--- src/rtl/edge_frame_reader.sv ---
// rtl/edge_frame_reader.sv - SDRAM edge-magnitude FIFO reader feeding the VGA pixel path
// Optional binarized output selected by defining EDGE_THRESH_EN.
module edge_frame_reader #(
  parameter int          H_ACTIVE = 640,
  parameter int          V_ACTIVE = 480,
  parameter logic [11:0] THRESH   = 12'd256,
  localparam int         XW       = (H_ACTIVE > 1) ? $clog2(H_ACTIVE) : 1,
  localparam int         YW       = (V_ACTIVE > 1) ? $clog2(V_ACTIVE) : 1
) (
  input  logic          iCLK,
  input  logic          iRST,
  input  logic          iFrameStart,
  input  logic          iPixReq,
  output logic          oFifoRd,
  input  logic [15:0]   iFifoData,
  input  logic          iFifoEmpty,
  output logic [9:0]    oRed,
  output logic [9:0]    oGreen,
  output logic [9:0]    oBlue,
  output logic          oDVAL,
  output logic [XW-1:0] oX,
  output logic [YW-1:0] oY,
  output logic          oUnderflow,
  output logic          oFrameDone
);

  localparam logic [1:0] ST_IDLE   = 2'd0;
  localparam logic [1:0] ST_ACTIVE = 2'd1;
  localparam logic [1:0] ST_DONE   = 2'd2;

  localparam logic [XW-1:0] X_LAST = XW'(H_ACTIVE - 1);
  localparam logic [YW-1:0] Y_LAST = YW'(V_ACTIVE - 1);

  logic [1:0]    state;
  logic [XW-1:0] x_cnt;
  logic [YW-1:0] y_cnt;
  logic          accepted;
  logic          last_pix;
  logic          pend_valid;
  logic          pend_black;
  logic [9:0]    pix;
  logic          unused_bits;

  assign accepted = iPixReq && (state == ST_ACTIVE) && !iFrameStart;
  assign last_pix = (x_cnt == X_LAST) && (y_cnt == Y_LAST);
  assign oFifoRd  = accepted && !iFifoEmpty;
  assign oX       = x_cnt;
  assign oY       = y_cnt;

`ifdef EDGE_THRESH_EN
  assign pix         = (iFifoData[11:0] >= THRESH) ? 10'h3FF : 10'h000;
  assign unused_bits = ^iFifoData[15:12];
`else
  assign pix         = iFifoData[11:2];
  assign unused_bits = ^{iFifoData[15:12], iFifoData[1:0], THRESH};
`endif

  // Frame position, state and sticky underflow; frame start wins over any request.
  always_ff @(posedge iCLK or negedge iRST) begin
    if (!iRST) begin
      state      <= ST_IDLE;
      x_cnt      <= '0;
      y_cnt      <= '0;
      oUnderflow <= 1'b0;
      oFrameDone <= 1'b0;
    end else begin
      oFrameDone <= 1'b0;
      if (iFrameStart) begin
        state      <= ST_ACTIVE;
        x_cnt      <= '0;
        y_cnt      <= '0;
        oUnderflow <= 1'b0;
      end else if (accepted) begin
        if (iFifoEmpty) begin
          oUnderflow <= 1'b1;
        end
        if (last_pix) begin
          state      <= ST_DONE;
          x_cnt      <= '0;
          y_cnt      <= '0;
          oFrameDone <= 1'b1;
        end else if (x_cnt == X_LAST) begin
          x_cnt <= '0;
          y_cnt <= y_cnt + YW'(1);
        end else begin
          x_cnt <= x_cnt + XW'(1);
        end
      end
    end
  end

  // Two-stage pixel pipeline: FIFO data arrives the cycle after the strobe.
  always_ff @(posedge iCLK or negedge iRST) begin
    if (!iRST) begin
      pend_valid <= 1'b0;
      pend_black <= 1'b0;
      oDVAL      <= 1'b0;
      oRed       <= '0;
      oGreen     <= '0;
      oBlue      <= '0;
    end else begin
      pend_valid <= accepted;
      pend_black <= accepted && iFifoEmpty;
      oDVAL      <= pend_valid;
      if (pend_valid) begin
        oRed   <= pend_black ? 10'h000 : pix;
        oGreen <= pend_black ? 10'h000 : pix;
        oBlue  <= pend_black ? 10'h000 : pix;
      end
    end
  end

endmodule

--- config.mk ---
export PLATFORM = asap7
export DESIGN_NAME = edge_frame_reader
export DESIGN_NICKNAME = d
export VERILOG_FILES = /design/src/rtl/edge_frame_reader.sv
export SDC_FILE = /design/constraint.sdc
export NUM_CORES = 1
export LEC_CHECK = 0
export BUFFER_PORTS_ARGS = -buffer_cell BUFx2_ASAP7_75t_R
export CAP_MARGIN = 5
export CELL_PAD_IN_SITES_DETAIL_PLACEMENT = 0
export CELL_PAD_IN_SITES_GLOBAL_PLACEMENT = 1
export CORE_MARGIN = 1
export CORE_UTILIZATION = 35
export CORNER = BC
export CTS_CLUSTER_SIZE = 25
export DETAILED_ROUTE_END_ITERATION = 6
export PLACE_DENSITY = 0.82
export SLEW_MARGIN = 20
export SYNTH_ARGS = -nofsm -noshare
export SYNTH_HDL_FRONTEND = slang
export SYNTH_SLANG_ARGS = --single-unit
--- constraint.sdc ---
# times in ps, capacitances in fF
create_clock -name iCLK -period 190 [get_ports iCLK]
set_input_delay 19 -clock iCLK [delete_from_list [all_inputs] [get_ports iCLK]]
set_output_delay 19 -clock iCLK [all_outputs]
set_load 1 [all_outputs]
==> reports/results.ini, run 1 <==
[status]
status=complete, but fails checks
failed_checks=negative setup slack

[layout]
fillers=415
finalNetCount=344
layout-drive-gt1-share_pct=46.91
diodes=0
area_delta_synth_final_pct=43.47
fin_util_pct=51.38

[power_and_ir_drop]
finalPower_mw=0.5496
p_clk_share_pct=41.2
powerDensity_nw_per_um2=14240
switching_share_pct=29.26
power_frac_seq_pct=36.9
ir_drop_v=0.003677
combPwrFrac_pct=22.0
p_switching_mw=0.1608
p_int_mw=0.3887
p_leak_nw=20.30

[drt]
dr.pass1.iters=3
m2_length_um=215
routed-wl-m3_um=261
wirelength_um=572
wl_m4_um=79
drc_errors=0
vias=2075
drt_iter0_markers=63
routedWlPerCell_um=1.474
viasPerCell=5.348
ant_nets=0

[clock_tree]
cts_buffers=5
cts_root_buf=BUFx2
clockBufferDepth=2
clkTransAtPathRegs_ps=26
tritoncts=built
htreeDepth=2
clock-sinks=36
clock_latency_ps=38

[yosys]
synth_top_area_cell=DFFASRHQNx1
yosysTopAreaCellShare_pct=50.73
yosysMostFrequentCell=INVx1
yosys_register_bits=36
synthTopCellsByCount=INVx1 (37), DFFASRHQNx1 (36), BUFx2 (22)
yosys-top-cells-area=DFFASRHQNx1 (51%), INVx1 (6.0%), BUFx2 (6.0%), AO22x1 (4.9%), XNOR2x2 (4.8%)
synth_warnings=1
yosysSeqAreaShare_pct=50.73
synth_flop_cell=DFFASRHQNx1
synth_cell_types=24
syn_area_um2=26.90
synth-async-reset-ratio_pct=100.0
syn_inst=190
avgSynthCellArea_um2=0.1416

[placement]
io_buffers=67
gp_congestion=0.5167
place_ws_ps=-10.36
hpwl_um=429.9

[min_path]
hold_depth=3
hold_path.class=input port to flop
whs_endpoint=oBlue[2]
worstHoldStart=iFifoData[4]

[floorplanning]
rows=32
die_area_um2=115.9
start_util_pct=35.81
coreArea_um2=75.12
num_io_pins=74
die_h_um=10.77
die_w_um=10.77

[timing]
setup-tns-final_ps=-3.833
worst_pin_slew_ps=120.5
rsz0062_at_grt=true
fin_crit_ps=191.5
setup_violations=4
maxSlewHeadroom_pct=62.34
fin_ws_ps=-1.543
max_freq_mhz=5221
hold_viol=0
holdWs_ps=1.478
finClkSkew_ps=3.827
slew_violations=0
period_share_pct=100.8

[setup_path]
critPathMaxStageDelay_ps=46
crit_fanout=7
rr_worst_depth=5
worstSetupEndpointType=flop
worstPathCellList=OR4x1 -> OR4x2 -> OR5x1 -> XNOR2x2 -> AND2x2
critPathRequiredTime_ps=217
r2r_start=oX[6]
crit_type=flop to flop
r2r_setup_slack_ps=-2
crit_arrival_ps=218
cpMaxStageDelayCell=DFFASRHQNx1
startpoint_type=flop
rr_endpoint=oY[3]

[global_route]
grt.total_usage_pct=6.229
m4_usage_pct=3.049
use_m2_pct=13.70
grt_first_pass_wirelength_um=911
grt_pass1_vias=1991
grtUsagem3_pct=12.21
grt_overflow=0
grt_busiest_layer=M2
grt_max_degree=37

[run]
cap_violations=0

==> how the worst max path moves through the flow <==
| stage | startpoint | end |
|---|---|---|
| after floorplan | oX[3] | oY[3] |
| after CTS | oX[4] | oY[3] |
| after global routing | oX[5] | oY[3] |
| final | oX[6] | oY[3] |
| after detailed placement | oX[3] | oY[3] |
| after global placement | oX[6] | oY[3] |
==> cells in the final DEF, fill, tap and decap left out <==
master and n:
AOI211x1 1, TIEHIx1 36, NAND2x1 4, OA211x2 2
AND4x1 1, OR3x2 1, BUFx6f 2, BUFx3 31
AO32x1 1, NOR2x1 8, NOR2x2 1, OR4x1 8
BUFx12 2, INVx1 37, AND2x4 1, OR2x2 4
AND2x2 10, AOI21x1 3, DFFASRHQNx1 36, OR3x1 7
AO21x1 6, XNOR2x2 8, BUFx8 1, OA21x2 1
AND3x1 5, OAI21x1 6, BUFx2 87, OR4x2 1
OR5x1 3, AO22x1 10
==> metal layers <==
metal  part of all wire (%)  up-vias
M4                       14       20
M1                        -      824
M3                       46      123
M7                        0        -
M2                       38     1108
M5                      2.8        0
M6                        0        0
==> logic make-up (layout without fill, tap and decap cells) <==
group	after synthesis	count (layout)	synth area share [%]
flip-flops	36	36	50.73
other	1	36	0.1626
XOR/XNOR	8	8	4.770
buffers and inverters	61	160	12.85
AO/OA/AOI/OAI	30	30	13.06
AND/OR/NAND/NOR	54	54	18.43
==> repair_timing <==
item / 4_1_cts / 5_1_grt
pin swaps: 4 / 11
setup endpoints to repair: 9 / 12
hold buffers: 13 / 2
setup buffers: 4 / 4
gates resized for setup: 3 / 2
hold endpoints to repair: 19 / 2
==> registers in the layout (all words and copies together), names as in the netlist <==
| register | count |
|---|---|
| state | 2 |
| oDVAL | 1 |
| pend_valid | 1 |
| pend_black | 1 |
| oFrameDone | 1 |
| oBlue | 10 |
| oX | 10 |
| oUnderflow | 1 |
| oY | 9 |
==> final cells by class <==
cell class              instances  area (um^2)  share of cell area (%)
clock buffers                   8        1.006                   2.607
tie cells                      36        1.575                   4.080
multi-input cells              92        9.900                   25.65
flip-flops and latches         36        13.65                   35.36
inverters                      37        1.618                   4.193
repair buffers                115        8.981                   23.27
well taps                      64        1.866                   4.836
==> critical path: cells and delay by family (launching register included) <==
kind | cells | cell delay [ps]
and+or+nand+nor | 4 | 113
DFF | 1 | 46
xor gates and xnor gates | 1 | 21
==> metrics by stage <==
stage / area, um^2 / instances
after floorplan: 28.49 / 225
final: 38.59 / 388
after detailed placement: 35.59 / 357
after global placement: 35.59 / 357
after global routing: 38.59 / 388
after CTS: 37.98 / 382
==> power by group through the flow <==
stage / sequential, mW / clock (mW) / combinational, mW
2_1_floorplan: 0.208 / 0 / 0.0747
3_5_place_dp: 0.209 / 0 / 0.111
3_3_place_gp: 0.209 / 0 / 0.111
4_1_cts: 0.203 / 0.229 / 0.119
5_1_grt: 0.203 / 0.237 / 0.128
6_report: 0.203 / 0.226 / 0.121
No activity file was read; power rests on OpenSTA's default activity.
==> inputs of run 2 (changes only) <==
CORE_UTILIZATION = 42   (was 35)
PLACE_DENSITY = 0.91   (was 0.82)
clock period = 228 ps   (was 190 ps; I/O delays follow)
==> run 2 against run 1 <==
Compared with the run above:
- the run now ends clean
- setup slack better by 12 ps
- design area is 8.7% lower
- global-route usage is 0.40 points higher
- sequential power is 17% lower
- largest cell class unchanged
- largest power group is now sequential cells
==> reports/results.ini, run 2 (synthesis gave the netlist of run 1 again) <==
[status]
status=completed

[timing]
maxSlewHeadroom_pct=62.19  ; -0.15 points
holdWs_ps=2.692  ; +1.214 ps
fin_crit_ps=217.2  ; +25.66 ps
worst_pin_slew_ps=121.0  ; +0.4715 ps
slew_violations=0  ; unchanged
setup-tns-final_ps=0  ; +3.833 ps
max_freq_mhz=4604  ; -12%
setup_violations=0  ; -4
rsz0062_at_grt=false
hold_viol=0  ; unchanged
period_share_pct=95.27  ; -5.5 points
finClkSkew_ps=3.075  ; -0.7519 ps

[clock_tree]
clock-sinks=36  ; unchanged
clockBufferDepth=2  ; unchanged
cts_root_buf=BUFx2
clock_latency_ps=38  ; about the same
hold_buffers=11  ; -2
cts_resized=0  ; -3
tritoncts=built
htreeDepth=2  ; unchanged
cts_buffers=5  ; unchanged
postCtsSetupBuffers=0  ; -4
clkTransAtPathRegs_ps=23  ; -3 ps

[layout]
stdcell_count=351  ; -9.5%
final_cell_mix=BUFx2 (84), INVx1 (37), DFFASRHQNx1 (36), TIEHIx1 (36), AND2x2 (11)
finalNetCount=314  ; -8.7%
area_delta_synth_final_pct=31.06
seqCellArea_um2=13.65  ; unchanged
layout-drive-gt1-share_pct=40.27  ; -6.6 points
multi_input_area_um2=9.754  ; -1.5%
final_common_cell=BUFx2
diodes=0  ; unchanged
fillers=338  ; -19%

[global_route]
grt.total_usage_pct=6.630  ; +0.40 points
grt_overflow=0  ; unchanged
grt_max_degree=37  ; unchanged
grt_pass1_vias=1866  ; -6.3%
grt_first_pass_wirelength_um=853  ; -6.4%

[setup_path]
cp-endpoint=oY[7]
crit_start=oX[6]
critPathMaxStageDelay_ps=50  ; +4 ps
crit_top_cell=OR4x1
rr_endpoint=oY[7]
cpMaxStageDelayCell=DFFASRHQNx1
r2r_start=oX[6]
worstPathCellList=OR4x1 -> OR4x1 -> OA21x2 -> OR4x1 -> OAI21x1
crit_type=flop to flop
crit_cells=5  ; unchanged
crit_fanout=8  ; +1
critPathTopFamily=simple AND/OR/NAND/NOR gates
startpoint_type=flop
r2r_setup_slack_ps=11  ; +12 ps
worstSetupEndpointType=flop
crit_arrival_ps=241  ; +23 ps
critPathRequiredTime_ps=252  ; +36 ps
path_buf_inv=0  ; unchanged
rr_worst_depth=5  ; unchanged

[floorplanning]
die_area_um2=100.0  ; -14%
num_io_pins=74  ; unchanged
rows=29  ; -9.4%
start_util_pct=43.28  ; +7.5 points
die_w_um=10.00  ; -7.1%
die_h_um=10.00  ; -7.1%
coreArea_um2=62.15  ; -17%

[min_path]
hold_path.class=input port to async pin

[drt]
routedWlPerCell_um=1.519  ; +3.0%
vias=1969  ; -5.1%
wirelength_um=533  ; -6.8%
drt_iter0_markers=37  ; -41%
m2_length_um=207  ; -3.7%
viasPerCell=5.610  ; +4.9%
routed-wl-m3_um=241  ; -7.7%
wl_m4_um=67  ; -15%
drc_errors=0  ; unchanged
ant_nets=0  ; unchanged
dr.pass1.iters=3  ; unchanged

[power_and_ir_drop]
powerDensity_nw_per_um2=11410  ; -20%
finalPower_mw=0.4022  ; -27%
p_leak_nw=16.21  ; -20%
ir_drop_v=0.002677  ; -27%

[placement]
dp.cells=333  ; -6.7%
gp_congestion=0.5033  ; -2.6%
hpwl_um=401.2  ; -6.7%
io_buffers=67  ; unchanged

[run]
cap_violations=0  ; unchanged

==> run 2: worst min path at each step <==
stage | start | endpoint | slack, ps | cells after the start
2_1_floorplan | iRST | oBlue[0] | 6 | 0
3_3_place_gp | iFifoData[2] | oBlue[0] | 37 | 2
3_5_place_dp | iFifoData[5] | oBlue[3] | 37 | 2
4_1_cts | iRST | oBlue[0] | 3 | 1
5_1_grt | iRST | oBlue[0] | 0.3 | 1
6_report | iRST | oBlue[0] | 3 | 1
==> run 2: cell type report <==
type	count	share of cell area, %
multi-input cells	92	27.67
well taps	58	4.797
inverters	37	4.591
tie cells	36	4.467
flip-flops and latches	36	38.71
clock buffers	7	1.902
repair buffers	85	17.87
==> run 2: metrics by stage <==
step	utilization (%)	worst slack (ps)	cell area, um^2
after floorplan	-	16.54	28.43
after global placement	54.35	15.80	33.78
after detailed placement	54.35	14.42	33.78
after CTS	56.72	10.40	35.25
after global routing	56.72	4.256	35.25
final	56.72	10.80	35.25
==> run 2: routing by layer <==
layer / vias to the layer above / part of all wire (%) / global-route usage, %
M7: - / 0 / 0
M6: 0 / 0 / 0
M5: 0 / 3.2 / 1.885
M4: 24 / 13 / 3.657
M3: 133 / 45 / 12.51
M2: 1049 / 39 / 14.49
M1: 763 / - / -
==> run 2: where the power goes <==
| group | leakage (nW) | switching, mW | internal (mW) |
|---|---|---|---|
| clock | 0.489 | 0.0752 | 0.0647 |
| sequential | 3.79 | 0.00490 | 0.165 |
| combinational | 11.9 | 0.0474 | 0.0454 |
